`config.mk`:
```
export PLATFORM = asap7
export DESIGN_NAME = long_div_core
export DESIGN_NICKNAME = d
export VERILOG_FILES = /design/src/rtl/long_div_core.sv
export SDC_FILE = /design/constraint.sdc
export NUM_CORES = 1
export LEC_CHECK = 0
export BUFFER_PORTS_ARGS = -buffer_cell BUFx2_ASAP7_75t_R
export CAP_MARGIN = 20
export CORE_MARGIN = 1.5
export CORE_UTILIZATION = 46
export CORNER = TC
export DETAILED_ROUTE_END_ITERATION = 10
export GPL_TIMING_DRIVEN = 1
export PLACE_DENSITY_LB_ADDON = 0.08
export SYNTH_ARGS = -nofsm -noshare
export SYNTH_HDL_FRONTEND = slang
export SYNTH_SLANG_ARGS = --single-unit
export TNS_END_PERCENT = 1
```
`constraint.sdc`:
```
# times in ps, capacitances in fF
create_clock -name clk -period 985 [get_ports clk]
set_input_delay 197 -clock clk [delete_from_list [all_inputs] [get_ports clk]]
set_output_delay 197 -clock clk [all_outputs]
set_load 1 [all_outputs]
```
`src/rtl/long_div_core.sv`:
```
// -----------------------------------------------------------------------------
// long_div_core
//
// Bit-serial modular reduction for the RSA datapath. Computes
//   ld_out = (num_in * 2^len) mod modulus
// which maps an operand into the Montgomery domain with R = 2^len.
// One shift-and-subtract step is performed per clock.
//
// Build option:
//   LONG_DIV_PRE_REDUCE_EN  defined   -> 32-cycle DIV phase reduces any num_in
//                                        first; latency 33+len cycles.
//                           undefined -> DIV phase omitted, r starts at num_in;
//                                        latency 1+len cycles; the caller must
//                                        keep num_in < modulus.
//
// Ports:
//   clk       in   1   rising-edge clock
//   rstn      in   1   asynchronous active-low reset
//   md_start  in   1   start request, honoured only while idle
//   len       in   8   shift exponent (R = 2^len)
//   num_in    in  32   operand, unsigned
//   modulus   in  32   modulus N, unsigned
//   md_end    out  1   one-cycle completion pulse
//   ld_out    out 32   result, held until the next completion
// -----------------------------------------------------------------------------
module long_div_core (
  input  logic        clk,
  input  logic        rstn,
  input  logic        md_start,
  input  logic [7:0]  len,
  input  logic [31:0] num_in,
  input  logic [31:0] modulus,
  output logic        md_end,
  output logic [31:0] ld_out
);

  localparam int DATA_W = 32;
  localparam int LEN_W  = 8;

  typedef enum logic [1:0] {
    IDLE  = 2'd0,
    DIV   = 2'd1,
    SHIFT = 2'd2,
    DONE  = 2'd3
  } state_t;

  state_t              state;
  logic [DATA_W:0]     r;          // 33-bit remainder, r < N after every step
  logic [DATA_W-1:0]   mod_q;      // latched modulus
  logic [LEN_W-1:0]    shift_cnt;  // remaining doubling steps
`ifdef LONG_DIV_PRE_REDUCE_EN
  logic [DATA_W-1:0]   num_q;      // latched operand, consumed MSB first
  logic [LEN_W-1:0]    len_q;      // latched exponent, needed at end of DIV
  logic [4:0]          bit_cnt;    // operand bit being shifted in
`endif

  // One conditional-subtract step: t is the already-shifted 33-bit value.
  // Since r < N < 2^32 before the shift, a single subtraction restores r < N.
  function automatic logic [DATA_W:0] mod_step(input logic [DATA_W:0]   t,
                                               input logic [DATA_W-1:0] n);
    logic [DATA_W:0] n_ext;
    n_ext = {1'b0, n};
    if (t >= n_ext) begin
      mod_step = t - n_ext;
    end else begin
      mod_step = t;
    end
  endfunction

  // Doubling with an optional incoming bit; shifting the full 33-bit r keeps
  // the width arithmetic explicit (the top bit is always zero here).
  function automatic logic [DATA_W:0] shift_in(input logic [DATA_W:0] rv,
                                               input logic            b);
    shift_in = (rv << 1) | {{DATA_W{1'b0}}, b};
  endfunction

  // A zero modulus yields zero by definition; the step arithmetic alone would
  // just pass the value through, so it is forced at completion.
  function automatic logic [DATA_W-1:0] final_value(input logic [DATA_W:0]   rv,
                                                    input logic [DATA_W-1:0] n);
    if (n == '0) begin
      final_value = '0;
    end else begin
      final_value = rv[DATA_W-1:0];
    end
  endfunction

  always_ff @(posedge clk or negedge rstn) begin
    if (!rstn) begin
      state     <= IDLE;
      r         <= '0;
      mod_q     <= '0;
      shift_cnt <= '0;
      md_end    <= 1'b0;
      ld_out    <= '0;
`ifdef LONG_DIV_PRE_REDUCE_EN
      num_q     <= '0;
      len_q     <= '0;
      bit_cnt   <= '0;
`endif
    end else begin
      md_end <= 1'b0;

      case (state)
        // ---- IDLE: capture operands so later input changes are ignored ----
        IDLE: begin
          if (md_start) begin
            mod_q     <= modulus;
            shift_cnt <= len;
`ifdef LONG_DIV_PRE_REDUCE_EN
            num_q     <= num_in;
            len_q     <= len;
            bit_cnt   <= 5'd31;
            r         <= '0;
            state     <= DIV;
`else
            // Caller guarantees num_in < modulus, so it is already reduced.
            r         <= {1'b0, num_in};
            state     <= (len == '0) ? DONE : SHIFT;
`endif
          end
        end

`ifdef LONG_DIV_PRE_REDUCE_EN
        // ---- DIV: long division of num by N, MSB first, 32 cycles ----
        DIV: begin
          r <= mod_step(shift_in(r, num_q[bit_cnt]), mod_q);
          if (bit_cnt == 5'd0) begin
            state <= (len_q == '0) ? DONE : SHIFT;
          end else begin
            bit_cnt <= bit_cnt - 5'd1;
          end
        end
`endif

        // ---- SHIFT: multiply by 2 mod N, len cycles ----
        SHIFT: begin
          r         <= mod_step(shift_in(r, 1'b0), mod_q);
          shift_cnt <= shift_cnt - 8'd1;
          if (shift_cnt == 8'd1) begin
            state <= DONE;
          end
        end

        // ---- DONE: publish result and pulse md_end ----
        DONE: begin
          ld_out <= final_value(r, mod_q);
          md_end <= 1'b1;
          state  <= IDLE;
        end

        default: begin
          state <= IDLE;
        end
      endcase
    end
  end

endmodule

```
======== Word level (Yosys, flattened, before mapping) ========
Index checks and enable logic that the tools add are counted.
operators by class
  $add $sub $neg .......................... 2
  $mul .................................... 0
  div/mod/pow operators ................... 0
  $lt $le $gt $ge ......................... 1
  equality and inequality tests ........... 5
  shift-type cells ........................ 0
  muxes and demuxes ....................... 11
  bitwise logic cells ..................... 0
  reductions and logical operators ........ 7
operators by type and width
  operator                                           count
  two-way mux 32 bit                                 3
  case mux 32 bit (2 select lines)                   1
  >= comparator 33 x 32 -> 1 bit                     1
  zero test 32 bit                                   1
  subtractor 32 bit                                  1
  case mux 8 bit (2 select lines)                    1
  == test 8 x 1 -> 1 bit (second input constant)     1
  zero test 8 bit                                    1
  two-way mux 8 bit                                  1
  subtractor 8 x 1 -> 8 bit (second input constant)  1
  AND reduction 2 bit                                3
  == test 2 bit (second input constant)              2
  two-way mux 2 bit                                  2
  inequality test 2 bit (second input constant)      2
  case mux 2 bit (2 select lines)                    1
  zero test 2 bit                                    1
  two-way mux 1 bit                                  2
  nonzero test 2 bit                                 1
storage, ports and cells
  bits in registers ....................... 107
  bits in latches ......................... 0
  memory bits (writable) .................. 0
  memory bits (read-only) ................. 0
  bits of input ports ..................... 75
  output and inout port bits .............. 33
  logic and storage cells ................. 32
  memories ................................ 0

======== Logic depth before layout (Yosys ltp) ========
  depth after elaboration ................. 4
  gate-level depth with buffers ........... 13
  gate-level depth less buffers ........... 12

======== Worst setup path before layout ========
OpenSTA, ideal clock, no wires.
  path type ............................... register to register
  from .................................... reg r[0]
  to ...................................... reg r[24]
  setup time .............................. 19.6 ps
  arrival ................................. 409.9 ps
  required time ........................... 965.4 ps
  slack ................................... 555.6 ps
  stages on the path, launching flop included .. 13
  path buffers ............................ 0
  clock period less this slack ............ 429.4 ps
  cell sequence ........................... DFFASRHQNx1 INVx1 FAx1 INVx1 OA211x2 OA31x2 OA211x2 OR4x1 NAND2x1 XNOR2x2 AND2x2 XNOR2x2 OA211x2
on the way
  longest elaborated chain between the ends .. 3
  elaborated cells between the ends (all ways) .. 4
  those cells by class .................... 1 x add/sub; 1 x order compare; 2 x mux
RTL lines
  element                                                                     line    text
  start, declared                                                             48      logic [DATA_W:0] r;
  start signal, assigned                                                      118     r <= {1'b0, num_in};
  start signal, assigned                                                      138     r <= mod_step(shift_in(r, 1'b0), mod_q);
  subtractor 32 bit / >= comparator 33 x 32 -> 1 bit (equally long branches)  64, 63
  two-way mux 32 bit (*)                                                      63      if (t >= n_ext) begin
  case mux 32 bit (2 select lines) (*)                                        104     case (state)
Every way passes the cells marked *; elsewhere a longest branch is shown, timed or not.
A chain may end at the register's enable or synchronous reset.

======== Final worst setup path ========
  from .................................... reg r[4]
  to ...................................... reg r[28]
The elaborated chain is that of the path after synthesis.

==> flow_metrics.env <==
export IMPL_outcome="completed"
export IMPL_p_int_uw=112
export IMPL_worst_r2r_cell_count=11
export IMPL_commonest_non_fill_non_tap_cell_in_the_layout="BUFx2_ASAP7_75t_R"
export IMPL_crit_family="simple AND/OR/NAND/NOR gates"
export IMPL_grt_start_max_net_pins=60
export IMPL_max_stage_delay_cell_worst_path="DFFASRHQNx1_ASAP7_75t_R"
export IMPL_postRouteWirelength_mm=2.79
export IMPL_yosysWarnings=1
export IMPL_clock_power_share_pct=39.3
export IMPL_cts_reportedPaths_clkPinSlew_ps=33
export IMPL_number_of_cells_produced_by_synthesis=837
export IMPL_critical_path_reg2reg_endpoint="r[28]"
export IMPL_min_path_type="reg2reg"
export IMPL_avgRoutedWirePerCell_um=2.46
export IMPL_share_of_synthesized_area_occupied_by_flip_flops_and_latches_pct=35.6
export IMPL_swShare_pct=31.4
export IMPL_power_density_nw_per_um2=1280
export IMPL_cp_data_arrival_time_ps=590
export IMPL_cp_start_kind="register"
export IMPL_die_extent_in_y_um=18.7
export IMPL_htree_levels=3
export IMPL_timing_hold_violations_final=0
export IMPL_post_synth_instance_area_um2=114
export IMPL_max_clock_path_buffers=2
export IMPL_worst_path_most_repeated_cell="AND4x1_ASAP7_75t_R"
export IMPL_cap_viol_max_count=0
export IMPL_crit_path_start="r[4]"
export IMPL_clock_fmax_ghz=1.85
export IMPL_die_area_um2=351
export IMPL_power_switching_uw=51.2
export IMPL_hpwl_mm=2.07
export IMPL_synthArstFlopShare_pct=100
export IMPL_sequentialPowerShare_pct=53.4
export IMPL_core_region_area_um2=242
export IMPL_grt_pass1_vias=7811
export IMPL_syn_to_final_growth_pct=12.0
export IMPL_final_setup_skew_ps=6.66
export IMPL_yosys_register_bits=107
export IMPL_cts_setup_buffers=0
export IMPL_power_frac_comb_pct=7.3
export IMPL_io_pin_count=108
export IMPL_rr_startpoint="r[4]"
export IMPL_drcViolationCount=0
export IMPL_route_antenna_remaining_nets=0
export IMPL_cellLeakagePower_nw=119
export IMPL_mostFrequentLayoutCells="BUFx2_ASAP7_75t_R (108), DFFASRHQNx1_ASAP7_75t_R (107), TIEHIx1_ASAP7_75t_R (107)"
export IMPL_tritoncts_clock_tree="done"
export IMPL_max_slew_margin_rel_pct=20.4
export IMPL_fin_tns_setup_ps=0
export IMPL_fin_crit_sh_pct=54.9
export IMPL_required_time_at_the_worst_slack_endpoint_ps=1033
export IMPL_n_antenna_cell=0
export IMPL_crit_path_max_fanout=24
export IMPL_global_route_wire_length_before_repair_mm=4.25
export IMPL_placement_io_buffers=107
export IMPL_rsz_0062_raised_after_global_routing="false"
export IMPL_post_route_cells_drive_above_1_share_pct=32.8
export IMPL_num_rows=57
export IMPL_cp_num_cells=11
export IMPL_finalNetCount=1094
export IMPL_clock_latency_ps=69
export IMPL_layoutNonFillerInstCount=1136
export IMPL_post_cts_resized=0
export IMPL_type_of_the_setup_path_with_the_least_slack="reg2reg"
export IMPL_dpl_cell_count=1121
export IMPL_numCtsBuffers=9
export IMPL_ys_dominant_reg_cell="DFFASRHQNx1_ASAP7_75t_R"
export IMPL_gpl_final_weighted_congestion=0.581
export IMPL_critical_path_buf_inv_count=1
export IMPL_critical_path_endpoint_type="register"
export IMPL_detail_route_first_pass_iterations=4
export IMPL_floorplan_initialDensity_pct=47.1
export IMPL_finalSetupViolations=0
export IMPL_netlist_cell_type_count=39
export IMPL_post_place_ws_ps=451
export IMPL_grt_usage_pct=9.52
export IMPL_timing_worst_slew_pin_value_ps=255
export IMPL_finalCriticalPeriod_ps=541
export IMPL_post_cts_hold_buffer_count=0
export IMPL_peakVddDrop_mv=0.700
export IMPL_critical_path_max_stage_delay_ps=93
export IMPL_report_final_slew_viol_count=0
export IMPL_ff2ff_setup_slack_ps=444
export IMPL_worstPathCellList="XNOR2x1 > AND4x1 > AND4x1 > AND5x1 > AO211x2 > AOI221x1 > NAND2x1 > BUFx3 > AND3x1 > XNOR2x2 > AOI22x1"
export IMPL_die_w_um=18.7
export IMPL_setup_slack_ps=444
export IMPL_timing_critical_path_to="r[28]"
export IMPL_vias=8750
export IMPL_ctsRootBufferMaster="BUFx4_ASAP7_75t_R"
export IMPL_syn_area_per_cell_um2=0.136
export IMPL_grt_overflow=0
export IMPL_dr_first_iter_drc_count=308
export IMPL_post_dr_vias_cell=7.70
export IMPL_clock_sinks=107
-- area by class of cell --
type                    instances  area [um^2]
fillers                      1344          114
clock buffers                  11         1.06
tie cells                     107         4.68
inverters                      94         4.11
clock inverters                 4        0.335
well taps                     114         3.32
flip-flops and latches        107         40.6
multi-input cells             584         65.0
repair buffers                115         8.51
-- layer usage --
layer | wire length (um) | track usage (%) | up-vias
M1 | - | - | 3210
M2 | 1130 | 23.2 | 4971
M3 | 1350 | 18.9 | 497
M4 | 227 | 1.97 | 72
M5 | 83 | 2.30 | 0
M6 | 0 | 0 | 0
M7 | 0 | 0 | -
-- power by group through the flow --
stage               clock, mW  combinational, mW  sequential (mW)
global route           0.0689             0.0128           0.0869
global placement            0             0.0119           0.0901
finish                 0.0641             0.0119           0.0869
detailed placement          0             0.0119           0.0901
CTS                    0.0652             0.0119           0.0870
floorplan                   0            0.00352           0.0900
-- metrics by stage --
step	power [mW]	area [um^2]	hold WS, ps	utilization, %
final	0.163	128	55.7	52.8
after global routing	0.169	128	57.5	52.8
after CTS	0.164	128	56.3	52.8
after detailed placement	0.102	126	57.2	52.2
after global placement	0.102	126	57.0	52.2
after floorplan	0.0936	119	55.1	-
-- flip-flops by register name, summed over array words and instances (netlist names) --
| signal | flops |
|---|---|
| state | 2 |
| mod_q | 32 |
| md_end | 1 |
| ld_out | 32 |
| r | 32 |
| shift_cnt | 8 |
-- how the worst min path moves through the flow --
stage	from	end	depth (start not counted)
floorplan	ld_out[4]	ld_out[4]	1
global placement	ld_out[16]	ld_out[16]	1
detailed placement	ld_out[14]	ld_out[14]	1
CTS	ld_out[2]	ld_out[2]	1
global route	ld_out[17]	ld_out[17]	1
finish	ld_out[23]	ld_out[23]	1
-- logic make-up (layout without fill, tap and decap cells) --
logic type | Yosys count | after routing | synth area share, %
fa+ha+maj | 14 | 14 | 1.68
flops | 107 | 107 | 35.6
compound gates | 251 | 251 | 26.1
other cells | 1 | 107 | 0.0384
buf+inv | 145 | 224 | 7.27
xor+xnor | 65 | 65 | 9.19
simple gates | 254 | 254 | 20.1
-- synth_stat cells (4+ instances only) --
library cell             number  area [um^2]
AND5x1_ASAP7_75t_R            6        0.700
DFFASRHQNx1_ASAP7_75t_R     107         40.6
OR3x1_ASAP7_75t_R            36         3.15
BUFx2_ASAP7_75t_R            38         2.77
NOR2x1_ASAP7_75t_R           33         2.89
INVx1_ASAP7_75t_R            94         4.11
XOR2x2_ASAP7_75t_R           10         1.60
OA21x2_ASAP7_75t_R           28         2.86
NAND2x1_ASAP7_75t_R          40         3.50
BUFx3_ASAP7_75t_R             8        0.700
AO22x1_ASAP7_75t_R            8         1.05
OR4x1_ASAP7_75t_R             9        0.919
OA211x2_ASAP7_75t_R          21         2.45
XNOR2x2_ASAP7_75t_R          52         8.34
OR2x2_ASAP7_75t_R            13         1.14
BUFx6f_ASAP7_75t_R            4        0.583
OAI21x1_ASAP7_75t_R           4        0.467
AOI211x1_ASAP7_75t_R          5        0.875
MAJx2_ASAP7_75t_R            13         1.71
AO222x2_ASAP7_75t_R           4        0.700
AND4x1_ASAP7_75t_R           24         2.45
AND3x1_ASAP7_75t_R           35         3.06
AO21x1_ASAP7_75t_R           75         6.56
AOI21x1_ASAP7_75t_R          18         2.10
AND2x2_ASAP7_75t_R           57         4.99
AO32x1_ASAP7_75t_R           22         2.57
OAI22x1_ASAP7_75t_R          38         5.54
AO221x1_ASAP7_75t_R          17         2.48
-- worst reg2reg max path, stage delays in order (launching register included) --
cell                     delay [ps]
DFFASRHQNx1_ASAP7_75t_R          93
XNOR2x1_ASAP7_75t_R              44
AND4x1_ASAP7_75t_R               42
AND4x1_ASAP7_75t_R               31
AND5x1_ASAP7_75t_R               41
AO211x2_ASAP7_75t_R              26
AOI221x1_ASAP7_75t_R             23
NAND2x1_ASAP7_75t_R              67
BUFx3_ASAP7_75t_R                61
AND3x1_ASAP7_75t_R               40
XNOR2x2_ASAP7_75t_R              37
AOI22x1_ASAP7_75t_R              15
Power figures use the tool's default switching activity.
